The PDK used here is ASAP7 with modified .lib files: the timing, capacitance and power values were changed, while the .lef, .gds and wire RC files are unchanged. All results below are for the modified .lib, and differ from what the original PDK gives.

==> src/rtl/uart_tx_arbiter_if.sv <==
// Requester-side bundle for uart_tx_arbiter: per-requester req/data with
// ack, plus frame status (owner, busy, done).
interface uart_tx_arbiter_if #(
   parameter int NREQ   = 4,
   parameter int DATA_W = 8
);
   localparam int OWN_W = (NREQ > 1) ? $clog2(NREQ) : 1;

   logic [NREQ-1:0]        req;
   logic [NREQ*DATA_W-1:0] data;
   logic [NREQ-1:0]        ack;
   logic [OWN_W-1:0]       owner;
   logic                   busy;
   logic                   done;

   modport master (
      output req, data,
      input  ack, owner, busy, done
   );

   modport slave (
      input  req, data,
      output ack, owner, busy, done
   );
endinterface

==> src/rtl/uart_tx_arbiter.sv <==
// Round-robin arbiter feeding one 8N1 UART transmitter, one bit per tx_tick.
// Define UART_TX_PARITY_EN to insert an even-parity bit before the stop bit.
module uart_tx_arbiter #(
   parameter int NREQ   = 4,
   parameter int DATA_W = 8
) (
   input  logic             clk,
   input  logic             rst,
   input  logic             tx_tick,
   uart_tx_arbiter_if.slave bus,
   output logic             txd
);
   localparam int OWN_W = (NREQ > 1) ? $clog2(NREQ) : 1;
   localparam int CNT_W = (DATA_W > 1) ? $clog2(DATA_W) : 1;
   localparam logic [CNT_W-1:0] LAST_BIT = CNT_W'(DATA_W - 1);

`ifdef UART_TX_PARITY_EN
   typedef enum logic [2:0] {IDLE, ARM, START, DATA, STOP, PAR} state_t;
`else
   typedef enum logic [2:0] {IDLE, ARM, START, DATA, STOP} state_t;
`endif

   state_t              state_q, state_n;
   logic [DATA_W-1:0]   shift_q, shift_n;
   logic [CNT_W-1:0]    cnt_q, cnt_n;
   logic [OWN_W-1:0]    ptr_q, ptr_n;
   logic [OWN_W-1:0]    owner_q, owner_n;
   logic [NREQ-1:0]     ack_q, ack_n;
   logic                done_q, done_n;
   logic                busy_q, busy_n;
   logic                txd_q, txd_n;
`ifdef UART_TX_PARITY_EN
   logic                par_q, par_n;
`endif

   logic                any_req;
   logic                found;
   logic                grant;
   logic [OWN_W-1:0]    cand;
   logic [OWN_W-1:0]    win;
   logic [OWN_W-1:0]    win_next;
   logic [DATA_W-1:0]   win_data;

   // Rotating search: first asserted req at or after the pointer, modulo NREQ.
   always_comb begin
      any_req = |bus.req;
      found   = 1'b0;
      cand    = '0;
      win     = '0;
      for (int unsigned k = 0; k < NREQ; k++) begin
         cand = OWN_W'((32'(ptr_q) + k) % 32'(NREQ));
         if (!found && bus.req[cand]) begin
            found = 1'b1;
            win   = cand;
         end
      end
      win_data = bus.data[win*DATA_W +: DATA_W];
      win_next = (win == OWN_W'(NREQ - 1)) ? '0 : win + 1'b1;
   end

   always_comb begin
      state_n = state_q;
      shift_n = shift_q;
      cnt_n   = cnt_q;
      ptr_n   = ptr_q;
      owner_n = owner_q;
      txd_n   = txd_q;
      ack_n   = '0;
      done_n  = 1'b0;
      grant   = 1'b0;
`ifdef UART_TX_PARITY_EN
      par_n   = par_q;
`endif
      case (state_q)
         IDLE: if (any_req) begin
            grant   = 1'b1;
            state_n = ARM;
         end
         ARM: if (tx_tick) begin
            txd_n   = 1'b0;
            state_n = START;
         end
         START: if (tx_tick) begin
            txd_n   = shift_q[0];
            shift_n = shift_q >> 1;
            cnt_n   = '0;
            state_n = DATA;
         end
         DATA: if (tx_tick) begin
            if (cnt_q == LAST_BIT) begin
`ifdef UART_TX_PARITY_EN
               txd_n   = par_q;
               state_n = PAR;
`else
               txd_n   = 1'b1;
               state_n = STOP;
`endif
            end else begin
               txd_n   = shift_q[0];
               shift_n = shift_q >> 1;
               cnt_n   = cnt_q + 1'b1;
            end
         end
`ifdef UART_TX_PARITY_EN
         PAR: if (tx_tick) begin
            txd_n   = 1'b1;
            state_n = STOP;
         end
`endif
         STOP: if (tx_tick) begin
            done_n = 1'b1;
            // Re-arbitrate on the stop edge so the next start bit follows with no idle gap.
            if (any_req) begin
               grant   = 1'b1;
               txd_n   = 1'b0;
               state_n = START;
            end else begin
               state_n = IDLE;
            end
         end
         default: state_n = IDLE;
      endcase

      if (grant) begin
         shift_n = win_data;
         ack_n   = NREQ'(1) << win;
         owner_n = win;
         ptr_n   = win_next;
`ifdef UART_TX_PARITY_EN
         par_n   = ^win_data;
`endif
      end
      busy_n = (state_n != IDLE);
   end

   always_ff @(posedge clk or negedge rst) begin
      if (!rst) begin
         state_q <= IDLE;
         shift_q <= '0;
         cnt_q   <= '0;
         ptr_q   <= '0;
         owner_q <= '0;
         ack_q   <= '0;
         done_q  <= 1'b0;
         busy_q  <= 1'b0;
         txd_q   <= 1'b1;
`ifdef UART_TX_PARITY_EN
         par_q   <= 1'b0;
`endif
      end else begin
         state_q <= state_n;
         shift_q <= shift_n;
         cnt_q   <= cnt_n;
         ptr_q   <= ptr_n;
         owner_q <= owner_n;
         ack_q   <= ack_n;
         done_q  <= done_n;
         busy_q  <= busy_n;
         txd_q   <= txd_n;
`ifdef UART_TX_PARITY_EN
         par_q   <= par_n;
`endif
      end
   end

   assign bus.ack   = ack_q;
   assign bus.owner = owner_q;
   assign bus.busy  = busy_q;
   assign bus.done  = done_q;
   assign txd       = txd_q;
endmodule

==> src/flat_wrapper.sv <==
// flat-port wrapper written by rule: the top's interface ports become plain ports
module uart_tx_arbiter_flat 
#(
   parameter int NREQ   = 4,
   parameter int DATA_W = 8
)
  (clk, rst, tx_tick, txd, bus_req, bus_data, bus_ack, bus_owner, bus_busy, bus_done);
  uart_tx_arbiter_if #(.NREQ(NREQ), .DATA_W(DATA_W)) bus_i ();
  input  logic clk;
  input  logic rst;
  input  logic tx_tick;
  output logic txd;
  input wire logic [$bits(bus_i.req)-1:0] bus_req;
  input wire logic [$bits(bus_i.data)-1:0] bus_data;
  output wire logic [$bits(bus_i.ack)-1:0] bus_ack;
  output wire logic [$bits(bus_i.owner)-1:0] bus_owner;
  output wire logic [$bits(bus_i.busy)-1:0] bus_busy;
  output wire logic [$bits(bus_i.done)-1:0] bus_done;
  assign bus_i.req = bus_req;
  assign bus_i.data = bus_data;
  assign bus_ack = bus_i.ack;
  assign bus_owner = bus_i.owner;
  assign bus_busy = bus_i.busy;
  assign bus_done = bus_i.done;
  uart_tx_arbiter #(.NREQ(NREQ), .DATA_W(DATA_W)) u_core (.clk(clk), .rst(rst), .tx_tick(tx_tick), .bus(bus_i), .txd(txd));
endmodule
==> config.mk <==
export PLATFORM = asap7
export DESIGN_NAME = uart_tx_arbiter_flat
export DESIGN_NICKNAME = d
export VERILOG_FILES = /design/src/rtl/uart_tx_arbiter_if.sv /design/src/rtl/uart_tx_arbiter.sv /design/src/flat_wrapper.sv
export SDC_FILE = /design/constraint.sdc
export NUM_CORES = 1
export LEC_CHECK = 0
export BUFFER_PORTS_ARGS = -buffer_cell BUFx2_ASAP7_75t_R
export CAP_MARGIN = 10
export CORE_ASPECT_RATIO = 1.2
export CORE_MARGIN = 0.5
export CORE_UTILIZATION = 30
export CORNER = TC
export CTS_CLUSTER_DIAMETER = 40
export DETAILED_ROUTE_END_ITERATION = 10
export HOLD_SLACK_MARGIN = 12.0
export MAX_ROUTING_LAYER = M5
export SETUP_SLACK_MARGIN = 20.0
export SKIP_CTS_REPAIR_TIMING = 1
export SLEW_MARGIN = 20
export SYNTH_ARGS = -nofsm -noshare
export SYNTH_HDL_FRONTEND = slang
export SYNTH_SLANG_ARGS = --single-unit
export TC_NLDM_LIB_FILES = /design/modified/asap7sc7p5t_AO_RVT_TT_nldm_211120.lib /design/modified/asap7sc7p5t_INVBUF_RVT_TT_nldm_220122.lib /design/modified/asap7sc7p5t_OA_RVT_TT_nldm_211120.lib /design/modified/asap7sc7p5t_SIMPLE_RVT_TT_nldm_211120.lib /design/modified/asap7sc7p5t_SEQ_RVT_TT_nldm_220123.lib
==> constraint.sdc <==
# times in ps, capacitances in fF
create_clock -name clk -period 215 [get_ports clk]
set_input_delay 10.75 -clock clk [delete_from_list [all_inputs] [get_ports clk]]
set_output_delay 10.75 -clock clk [all_outputs]
set_load 10 [all_outputs]
==> asap7_excerpts/config.mk <==
# From asap7/config.mk (excerpt)
# A value set with ?= is a default, which the design's own settings replace.
export DONT_USE_CELLS          = *x1p*_ASAP7* *xp*_ASAP7*
export DONT_USE_CELLS          += SDF* ICG*
export IO_PLACER_H             ?= M4
export IO_PLACER_V             ?= M5
export MIN_ROUTING_LAYER       ?= M2
export MIN_CLK_ROUTING_LAYER   ?= M4
export MAX_ROUTING_LAYER       ?= M7
==> asap7_excerpts/tech.lef <==
# From asap7/lef/asap7_tech_1x_201209.lef (excerpt)
LAYER M1
  TYPE ROUTING ;
  DIRECTION VERTICAL ;
  PITCH 0.036 ;
  WIDTH 0.018 ;
END M1
LAYER M2
  TYPE ROUTING ;
  DIRECTION HORIZONTAL ;
  WIDTH 0.018 ;
  PITCH 0.045 0.036 ;
END M2
LAYER M3
  TYPE ROUTING ;
  DIRECTION VERTICAL ;
  PITCH 0.036 ;
  WIDTH 0.018 ;
END M3
LAYER M4
  TYPE ROUTING ;
  DIRECTION HORIZONTAL ;
  PITCH 0.048 ;
  WIDTH 0.024 ;
END M4
LAYER M5
  TYPE ROUTING ;
  DIRECTION VERTICAL ;
  PITCH 0.048 ;
  WIDTH 0.024 ;
END M5
LAYER M6
  TYPE ROUTING ;
  DIRECTION HORIZONTAL ;
  PITCH 0.064 ;
  WIDTH 0.032 ;
END M6
LAYER M7
  TYPE ROUTING ;
  DIRECTION VERTICAL ;
  PITCH 0.064 ;
  WIDTH 0.032 ;
  TYPE ROUTING ;
  DIRECTION VERTICAL ;
END M7
# From asap7/lef/asap7sc7p5t_28_R_1x_220121a.lef (excerpt)
SITE asap7sc7p5t
  CLASS CORE ;
  SIZE 0.054 BY 0.270 ;
END asap7sc7p5t
==> asap7_excerpts/setRC.tcl <==
# From asap7/setRC.tcl (excerpt)
# kohm/um and fF/um, for estimates until the routed wires are extracted.
set_layer_rc -layer M2 -resistance 4.62311E-02 -capacitance 1.84542E-01
set_layer_rc -layer M3 -resistance 3.63251E-02 -capacitance 1.53955E-01
set_layer_rc -layer M4 -resistance 2.03083E-02 -capacitance 1.89434E-01
set_layer_rc -layer M5 -resistance 1.93005E-02 -capacitance 1.71593E-01
set_layer_rc -layer M6 -resistance 1.18619E-02 -capacitance 1.76146E-01
set_layer_rc -layer M7 -resistance 1.25311E-02 -capacitance 1.47030E-01
set_wire_rc -signal -resistance 3.23151E-02 -capacitance 1.73323E-01
set_wire_rc -clock -resistance 5.13971E-02 -capacitance 1.44549E-01
==> asap7_excerpts/modified/cells.lib <==
/* modified .lib: these are not the original PDK's values */
/* An excerpt, not the whole library; the values are the modified ones that the flow read. It holds,
   for a selection of cell families, the type with the most instances after synthesis. Some cells of
   the worst setup path after layout are included. Delay tables are given for some arcs of that
   path, cut to the rows and columns near its slews and loads. Where several tables fit an arc's
   edges, the slowest sets its delay; tables that set no delay on this path are left out. The other
   tables are samples, cut to their first index points. Units and nominal conditions, the same in
   each file, are given once. Everything else is left out. */
/* /design/modified/asap7sc7p5t_AO_RVT_TT_nldm_211120.lib (modified) */
library (asap7sc7p5t_AO_RVT_TT_nldm_211120) {
  delay_model : table_lookup;
  capacitive_load_unit (1,ff);
  leakage_power_unit : "1pW";
  time_unit : "1ps";
  voltage_unit : "1V";
  nom_voltage : 0.7;
  lu_table_template (delay_template_7x7_x1) {
    variable_1 : input_net_transition;
    variable_2 : total_output_net_capacitance;
  }
  power_lut_template (power_template_7x7_x1) {
    variable_1 : input_transition_time;
    variable_2 : total_output_net_capacitance;
  }
  cell (AO211x2_ASAP7_75t_R) {
    area : 0.23328;
    pin (Y) {
      direction : output;
      function : "(A1 * A2) + (B) + (C)";
      timing () {
        related_pin : "B";
        timing_sense : positive_unate;
        timing_type : combinational;
        when : "(A1 * !A2 * !C)";
        cell_rise (delay_template_7x7_x1) {
          index_1 ("5, 10");
          index_2 ("1.44, 2.88, 5.76");
          values ( \
            "21.462, 24.9074, 30.8649", \
            "23.0497, 26.4869, 32.4436" \
          );
        }
      }
    }
    pin (A1) {
      direction : input;
      capacitance : 1.04035;
    }
    pin (A2) {
      direction : input;
      capacitance : 0.980248;
    }
    pin (B) {
      direction : input;
      capacitance : 0.943154;
    }
    pin (C) {
      direction : input;
      capacitance : 0.988849;
    }
  }
  cell (AO21x1_ASAP7_75t_R) {
    area : 0.08748;
    leakage_power () {
      value : 205.053;
    }
    pin (Y) {
      direction : output;
      function : "(A1 * A2) + (B)";
      internal_power () {
        related_pin : "B";
        when : "(!A1 * !A2)";
        rise_power (power_template_7x7_x1) {
          index_1 ("5, 10, 20");
          index_2 ("0.72, 1.44, 2.88");
          values ( \
            "0.0636754, 0.0662294, 0.0683204", \
            "0.0610546, 0.0634643, 0.0656321", \
            "0.0584867, 0.0605176, 0.0632533" \
          );
        }
      }
    }
    pin (A1) {
      direction : input;
      capacitance : 0.639429;
    }
    pin (A2) {
      direction : input;
      capacitance : 0.655523;
    }
    pin (B) {
      direction : input;
      capacitance : 0.656348;
    }
  }
}
/* /design/modified/asap7sc7p5t_INVBUF_RVT_TT_nldm_220122.lib (modified) */
library (asap7sc7p5t_INVBUF_RVT_TT_nldm_211120) {
  lu_table_template (delay_template_7x7_x1) {
    variable_1 : input_net_transition;
    variable_2 : total_output_net_capacitance;
  }
  cell (BUFx2_ASAP7_75t_R) {
    area : 0.0729;
    leakage_power () {
      value : 128.24;
    }
    pin (Y) {
      direction : output;
      function : "A";
    }
    pin (A) {
      direction : input;
      capacitance : 0.662506;
    }
  }
  cell (BUFx3_ASAP7_75t_R) {
    area : 0.08748;
    pin (Y) {
      direction : output;
      function : "A";
      timing () {
        related_pin : "A";
        timing_sense : positive_unate;
        timing_type : combinational;
        cell_rise (delay_template_7x7_x1) {
          index_1 ("40, 80, 160");
          index_2 ("1.44, 2.88");
          values ( \
            "18.7078, 20.4904", \
            "23.8588, 25.7384", \
            "30.6198, 32.7207" \
          );
        }
      }
    }
    pin (A) {
      direction : input;
      capacitance : 0.780692;
    }
  }
  cell (INVx1_ASAP7_75t_R) {
    area : 0.04374;
    leakage_power () {
      value : 80.3193;
    }
    pin (Y) {
      direction : output;
      function : "!A";
      timing () {
        related_pin : "A";
        timing_sense : negative_unate;
        timing_type : combinational;
        cell_rise (delay_template_7x7_x1) {
          index_1 ("5, 10");
          index_2 ("0.72, 1.44, 2.88");
          values ( \
            "7.18344, 10.2349, 16.1985", \
            "9.04733, 12.0805, 18.0054" \
          );
        }
      }
    }
    pin (A) {
      direction : input;
      capacitance : 0.77491;
    }
  }
}
/* /design/modified/asap7sc7p5t_OA_RVT_TT_nldm_211120.lib (modified) */
library (asap7sc7p5t_OA_RVT_TT_nldm_211120) {
  lu_table_template (delay_template_7x7_x1) {
    variable_1 : input_net_transition;
    variable_2 : total_output_net_capacitance;
  }
  power_lut_template (power_template_7x7_x1) {
    variable_1 : input_transition_time;
    variable_2 : total_output_net_capacitance;
  }
  cell (OA211x2_ASAP7_75t_R) {
    area : 0.11664;
    leakage_power () {
      value : 253.514;
    }
    pin (Y) {
      direction : output;
      function : "(A1 * B * C) + (A2 * B * C)";
      internal_power () {
        related_pin : "C";
        when : "(!A1 * A2 * B)";
        rise_power (power_template_7x7_x1) {
          index_1 ("5, 10, 20");
          index_2 ("1.44, 2.88");
          values ( \
            "0.100348, 0.103644", \
            "0.099297, 0.102667", \
            "0.0985485, 0.10166" \
          );
        }
      }
    }
    pin (A1) {
      direction : input;
      capacitance : 0.497854;
    }
    pin (A2) {
      direction : input;
      capacitance : 0.527246;
    }
    pin (B) {
      direction : input;
      capacitance : 0.401688;
    }
    pin (C) {
      direction : input;
      capacitance : 0.412543;
    }
  }
  cell (OA21x2_ASAP7_75t_R) {
    area : 0.10206;
    pin (Y) {
      direction : output;
      function : "(A1 * B) + (A2 * B)";
      timing () {
        related_pin : "B";
        timing_sense : positive_unate;
        timing_type : combinational;
        when : "(A1 * !A2)";
        cell_rise (delay_template_7x7_x1) {
          index_1 ("20, 40");
          index_2 ("1.44, 2.88");
          values ( \
            "16.1487, 18.4976", \
            "18.7489, 21.1263" \
          );
        }
      }
    }
    pin (A1) {
      direction : input;
      capacitance : 0.565778;
    }
    pin (A2) {
      direction : input;
      capacitance : 0.596589;
    }
    pin (B) {
      direction : input;
      capacitance : 0.584107;
    }
  }
  cell (OA31x2_ASAP7_75t_R) {
    area : 0.2187;
    pin (Y) {
      direction : output;
      function : "(A1 * B1) + (A2 * B1) + (A3 * B1)";
      timing () {
        related_pin : "A3";
        timing_sense : positive_unate;
        timing_type : combinational;
        cell_rise (delay_template_7x7_x1) {
          index_1 ("20, 40");
          index_2 ("5.76, 11.52");
          values ( \
            "25.5304, 33.1896", \
            "29.2493, 36.8989" \
          );
        }
      }
    }
    pin (A1) {
      direction : input;
      capacitance : 0.899391;
    }
    pin (A2) {
      direction : input;
      capacitance : 0.904043;
    }
    pin (A3) {
      direction : input;
      capacitance : 1.08491;
    }
    pin (B1) {
      direction : input;
      capacitance : 0.511836;
    }
  }
}
/* /design/modified/asap7sc7p5t_SIMPLE_RVT_TT_nldm_211120.lib (modified) */
library (asap7sc7p5t_SIMPLE_RVT_TT_nldm_211120) {
  lu_table_template (delay_template_7x7_x1) {
    variable_1 : input_net_transition;
    variable_2 : total_output_net_capacitance;
  }
  cell (AND3x1_ASAP7_75t_R) {
    area : 0.08748;
    leakage_power () {
      value : 92.6992;
    }
    pin (Y) {
      direction : output;
      function : "(A * B * C)";
      timing () {
        related_pin : "A";
        timing_sense : positive_unate;
        timing_type : combinational;
        cell_rise (delay_template_7x7_x1) {
          index_1 ("5, 10");
          index_2 ("0.72, 1.44, 2.88");
          values ( \
            "13.1419, 15.4114, 19.2925", \
            "13.9194, 16.2172, 20.0538" \
          );
        }
      }
    }
    pin (A) {
      direction : input;
      capacitance : 0.760784;
    }
    pin (B) {
      direction : input;
      capacitance : 0.713389;
    }
    pin (C) {
      direction : input;
      capacitance : 0.712454;
    }
  }
  cell (NAND2x1_ASAP7_75t_R) {
    area : 0.08748;
    leakage_power () {
      value : 169.698;
    }
    pin (Y) {
      direction : output;
      function : "(!A) + (!B)";
      timing () {
        related_pin : "A";
        timing_sense : negative_unate;
        timing_type : combinational;
        cell_rise (delay_template_7x7_x1) {
          index_1 ("5, 10");
          index_2 ("0.72, 1.44");
          values ( \
            "10.1696, 13.0745", \
            "11.8506, 14.8509" \
          );
        }
      }
    }
    pin (A) {
      direction : input;
      capacitance : 1.22783;
    }
    pin (B) {
      direction : input;
      capacitance : 1.22801;
    }
  }
  cell (NOR2x1_ASAP7_75t_R) {
    area : 0.08748;
    leakage_power () {
      value : 126.377;
    }
    pin (Y) {
      direction : output;
      function : "(!A * !B)";
      timing () {
        related_pin : "A";
        timing_sense : negative_unate;
        timing_type : combinational;
        cell_rise (delay_template_7x7_x1) {
          index_1 ("5, 10");
          index_2 ("0.72, 1.44, 2.88");
          values ( \
            "5.69764, 7.42002, 10.8131", \
            "6.6207, 8.35668, 11.7674" \
          );
        }
      }
    }
    pin (A) {
      direction : input;
      capacitance : 1.19162;
    }
    pin (B) {
      direction : input;
      capacitance : 1.21044;
    }
  }
  cell (OR2x2_ASAP7_75t_R) {
    area : 0.08748;
    leakage_power () {
      value : 229.785;
    }
    pin (Y) {
      direction : output;
      function : "(A) + (B)";
      timing () {
        related_pin : "A";
        timing_sense : positive_unate;
        timing_type : combinational;
        cell_rise (delay_template_7x7_x1) {
          index_1 ("5, 10, 20");
          index_2 ("1.44, 2.88, 5.76");
          values ( \
            "11.2141, 13.2589, 16.9168", \
            "12.2833, 14.3378, 17.9974", \
            "14.3243, 16.3522, 20.0103" \
          );
        }
      }
    }
    pin (A) {
      direction : input;
      capacitance : 0.653665;
    }
    pin (B) {
      direction : input;
      capacitance : 0.671786;
    }
  }
  cell (TIEHIx1_ASAP7_75t_R) {
    area : 0.04374;
    leakage_power () {
      value : 1.21003;
    }
    pin (H) {
      direction : output;
      function : "1";
    }
  }
  cell (XNOR2x2_ASAP7_75t_R) {
    area : 0.16038;
    leakage_power () {
      value : 272.018;
    }
    pin (Y) {
      direction : output;
      function : "(A * B) + (!A * !B)";
      timing () {
        related_pin : "A";
        timing_sense : positive_unate;
        timing_type : combinational;
        when : "B";
        cell_rise (delay_template_7x7_x1) {
          index_1 ("5, 10, 20");
          index_2 ("1.44, 2.88");
          values ( \
            "18.3222, 21.4143", \
            "19.2882, 22.3799", \
            "21.1692, 24.2507" \
          );
        }
      }
    }
    pin (A) {
      direction : input;
      capacitance : 1.06019;
    }
    pin (B) {
      direction : input;
      capacitance : 1.02498;
    }
  }
}
/* /design/modified/asap7sc7p5t_SEQ_RVT_TT_nldm_220123.lib (modified) */
library (asap7sc7p5t_SEQ_RVT_TT_nldm_220123) {
  lu_table_template (delay_template_7x7) {
    variable_1 : input_net_transition;
    variable_2 : total_output_net_capacitance;
  }
  power_lut_template (passive_power_template_7x1) {
    variable_1 : input_transition_time;
  }
  cell (DFFASRHQNx1_ASAP7_75t_R) {
    area : 0.37908;
    leakage_power () {
      value : 568.453;
    }
    pin (QN) {
      direction : output;
      function : "IQN";
      timing () {
        related_pin : "CLK";
        timing_sense : non_unate;
        timing_type : rising_edge;
        cell_rise (delay_template_7x7) {
          index_1 ("10, 20, 40");
          index_2 ("5.76, 11.52, 23.04");
          values ( \
            "47.6947, 62.019, 89.1608", \
            "49.6762, 64.0126, 91.0624", \
            "52.9673, 67.2895, 94.4319" \
          );
        }
      }
    }
    pin (CLK) {
      direction : input;
      capacitance : 0.481415;
      internal_power () {
        when : "(!D * !RESETN * !SETN * !QN)";
        rise_power (passive_power_template_7x1) {
          index_1 ("5, 10, 20");
          values ( \
            "0.221622, 0.21921, 0.215159" \
          );
        }
      }
    }
    pin (D) {
      direction : input;
      capacitance : 0.584146;
    }
    pin (RESETN) {
      direction : input;
      capacitance : 0.769382;
    }
    pin (SETN) {
      direction : input;
      capacitance : 1.12263;
    }
    ff (IQN,IQNN) {
      clear : "!SETN";
      clocked_on : "CLK";
      next_state : "!D";
      preset : "!RESETN";
    }
  }
}
# results with the modified .lib
Use of the excerpt's cells after synthesis:

Cells by type
* OA211x2: count 35, area 4.082 um^2
* DFFASRHQNx1: count 25, area 9.477 um^2
* INVx1: count 21, area 0.919 um^2
* AO21x1: count 17, area 1.487 um^2
* OA21x2: count 13, area 1.327 um^2
* AND3x1: count 10, area 0.875 um^2
* BUFx2: count 10, area 0.729 um^2
* NAND2x1: count 8, area 0.700 um^2
* AO211x2: count 7, area 1.633 um^2
* BUFx3: count 4, area 0.350 um^2
* OR2x2: count 4, area 0.350 um^2
* NOR2x1: count 3, area 0.262 um^2
* OA31x2: count 2, area 0.437 um^2
* XNOR2x2: count 1, area 0.160 um^2
* TIEHIx1: count 1, area 0.044 um^2
* other types (15): count 35, area 4.010 um^2
* total: count 196, area 26.842 um^2

Cell delays on the worst setup path of the routed design:

Loads are pin plus wire capacitance. Wire resistance can move a delay away from a plain table lookup.

* kind: register to register
* clock arrival at the launching flip-flop: 37.8 ps

Arc by arc
* DFFASRHQNx1: arc CLK to QN, edges rise to rise, input wire delay 0.0 ps, input slew 34.0 ps, fanout 6, load capacitance 7.59 fF, arc delay 56.2 ps
* BUFx3: arc A to Y, edges rise to rise, input wire delay 0.6 ps, input slew 48.1 ps, fanout 2, load capacitance 1.53 fF, arc delay 19.8 ps
* AND3x1: arc A to Y, edges rise to rise, input wire delay 0.1 ps, input slew 7.5 ps, fanout 1, load capacitance 0.71 fF, arc delay 13.5 ps
* AO221x1: arc C to Y, edges rise to rise, input wire delay 0.1 ps, input slew 8.0 ps, fanout 3, load capacitance 3.24 fF, arc delay 27.5 ps
* OA31x2: arc A3 to Y, edges rise to rise, input wire delay 0.4 ps, input slew 33.3 ps, fanout 7, load capacitance 6.53 fF, arc delay 28.5 ps
* OA21x2: arc B to Y, edges rise to rise, input wire delay 1.4 ps, input slew 23.9 ps, fanout 1, load capacitance 1.10 fF, arc delay 16.1 ps
* AO211x2: arc B to Y, edges rise to rise, input wire delay 0.1 ps, input slew 6.9 ps, fanout 1, load capacitance 0.62 fF, arc delay 20.1 ps

* arrival time: 222.2 ps
* required time: 241.7 ps
* slack: 19.5 ps

# results with the modified .lib
==> results.txt <==
status: complete, no violations
Synth Area per Inst: 0.137 sq um
DRT Pass-1 Iters: 4
nets@finish: 307
clock power share: 7.7%
PortBufs: 47
die area: 109 sq um
critical path startpoint category: flop
effective utilization at floorplan: 30.5%
final cycle utilization of the critical path: 90.9%
top-area cell type share of the netlist area: 35.3%
total CTS buffers: 3
vias in the first global route: 2019
DRC Markers: 0
CTS tree: done
Post-Layout Cell Count: 343
Crit Path Max Fanout: 7
Storage cell area: 9.48 sq um
RSZ-0062 raised after global routing: yes
Clk Latency, worst-skew pair: 38 ps
GR Util All Layers: 8.35%
Min Hold Slack: 11.0 ps
Warnings, synthesis: 1
most frequent cells in the layout: 55 x BUFx2, 35 x OA211x2, 25 x DFFASRHQNx1, 25 x TIEHIx1, 21 x INVx1
Final HPWL DP: 453 microns
Slew @ Worst Pin: 83.5 ps
via count: 2140
Die Y: 11.4 microns
Area Overhead vs Synth: 25.0%
critical path class: reg2reg
final wirelength: 558 microns
CTS clk-pin slew, worst paths: 34 ps
Root Buffer Master: BUFx2
filler instances: 479
commonest non-fill, non-tap cell in the layout: BUFx2
setup_tns: 0 ps
Period minus WS final: 196 ps
post-route ant nets: 0
Die W: 9.63 microns
Critical Path AT: 222 ps
vias per std cell: 6.24
P per Cell Area: 22000 nW/um^2
Leakage: 33.3 nW
final number of hold-violating endpoints: 0
final worst slack: 19.5 ps
maxcap violations: 0
Power Internal: 0.347 mW
Synth Cell Area: 26.8 sq um
clk sinks: 25
Synth area leader: DFFASRHQNx1
Slew Limit Fails: 0
grt ovf: 0
Switching Share: 53.1%
CTS H-tree depth: 1
synthesized instance count: 196
ranking of synthesized cells by area: DFFASRHQNx1 35%, OA211x2 15%, AO211x2 6.1%
Flop pwr share: 30.6%
Setup Skew: 4.29 ps
Hold Crit Class: in2async
Peak Freq: 5.11 GHz
Site Rows: 38
CP Data Required Time: 242 ps
Seq cells post-synth: 25
core box area: 88.1 sq um
Ant. Diodes: 0
Worst IR Drop VDD: 4.45 mV
ratio of cells with drive above 1 in the final layout: 50.2%
r2r worst-path depth: 6
first-pass GRT wire length: 901 microns
Final Wtd Congestion: 0.563
Worst Setup End Kind: flop
logic gate share of total power: 61.7%
Starting DRT DRC Count: 39
post-synthesis cell type count: 30
wire per inst: 1.63 microns
Power Total: 0.739 mW
setup slack after placement: 18.2 ps
sw power: 0.393 mW
Clock Path Buffers: 2
Rel. slew slack: 73.9%
final setup vio count: 0
placed cells: 333
io pins: 48
sequential fraction of the synthesis area: 35.3%
pin count of the biggest net entering global routing: 26
Multi-input gate area: 15.0 sq um
[Yosys cell counts, drive strengths merged]
cell type  count
AND4           4
OR3            4
AO211          7
DFFASRHQN     25
OA21          13
AO221          2
INV           25
BUF           15
OA211         35
AO21          17
XNOR2          1
AND2           2
OR2            4
AOI221         2
NOR2           3
TIEHI          1
OAI21          4
NAND2          9
OAI22          3
AO22           2
AND3          10
OA31           2
AOI21          2
AO32           2
OR4            2
[power groups by stage]
stage	logic [mW]	registers, mW	clock network (mW)
after detailed placement	0.448	0.231	0
after global placement	0.447	0.230	0
after CTS	0.449	0.227	0.0580
final	0.456	0.226	0.0570
after global routing	0.481	0.230	0.0611
after floorplan	0.414	0.209	0
[final timing paths]
kind / startpoint / to / slack (ps)
worst min register to register: u_core.cnt_q[1] / u_core.cnt_q[1] / 48
worst min-delay path: rst / u_core.bus.busy / 11
worst max-delay path: u_core.ptr_q[1] / u_core.shift_q[4] / 19
max in group asynchronous: rst / u_core.txd / 173
worst max register to register: u_core.ptr_q[1] / u_core.shift_q[4] / 19
min in group clk: bus_data[20] / u_core.shift_q[4] / 14
[registers in the layout (all words and copies together) (netlist names)]
register          cells
u_core.bus.done       1
u_core.shift_q        8
u_core.txd            1
u_core.bus.ack        4
u_core.cnt_q          3
u_core.bus.busy       1
u_core.ptr_q          2
u_core.bus.owner      2
u_core.state_q        3
[cell type report]
| type | count | share of cell area, % |
|---|---|---|
| multi-input cells | 130 | 44.7 |
| flip-flops and latches | 25 | 28.2 |
| repair buffers | 58 | 12.9 |
| well taps | 76 | 6.60 |
| inverters | 25 | 3.48 |
| tie cells | 25 | 3.26 |
| clock buffers | 3 | 0.652 |
| clock inverters | 1 | 0.174 |
[layer usage]
| metal | track usage (%) | routed length (microns) |
|---|---|---|
| M2 | 13.8 | 218 |
| M3 | 14.0 | 291 |
| M4 | 1.77 | 34 |
| M5 | 1.34 | 13 |
| M6 | - | 0 |
| M7 | - | 0 |
[stage by stage]
step | util, % | cell area (sq um)
floorplan | - | 27.9
global placement | 37.2 | 32.7
detailed placement | 37.2 | 32.7
CTS | 37.5 | 33.0
global route | 38.1 | 33.6
finish | 38.1 | 33.6
[kinds of logic (layout without fill, tap and decap cells)]
family                    count (synthesis)  in the layout  synth area share [%]
AOI/OAI and AO/OA                        91             91                  42.1
xor gates and xnor gates                  1              1                 0.598
buffers and inverters                    40             87                  8.91
DFF                                      25             25                  35.3
other                                     1             25                 0.163
and+or+nand+nor                          38             38                  12.9
[worst max-delay path, cell delays in order, from the launching register on]
cell,delay (ps)
DFFASRHQNx1,56
BUFx3,20
AND3x1,13
AO221x1,28
OA31x2,28
OA21x2,16
AO211x2,20
No activity file was read; power rests on OpenSTA's default activity.
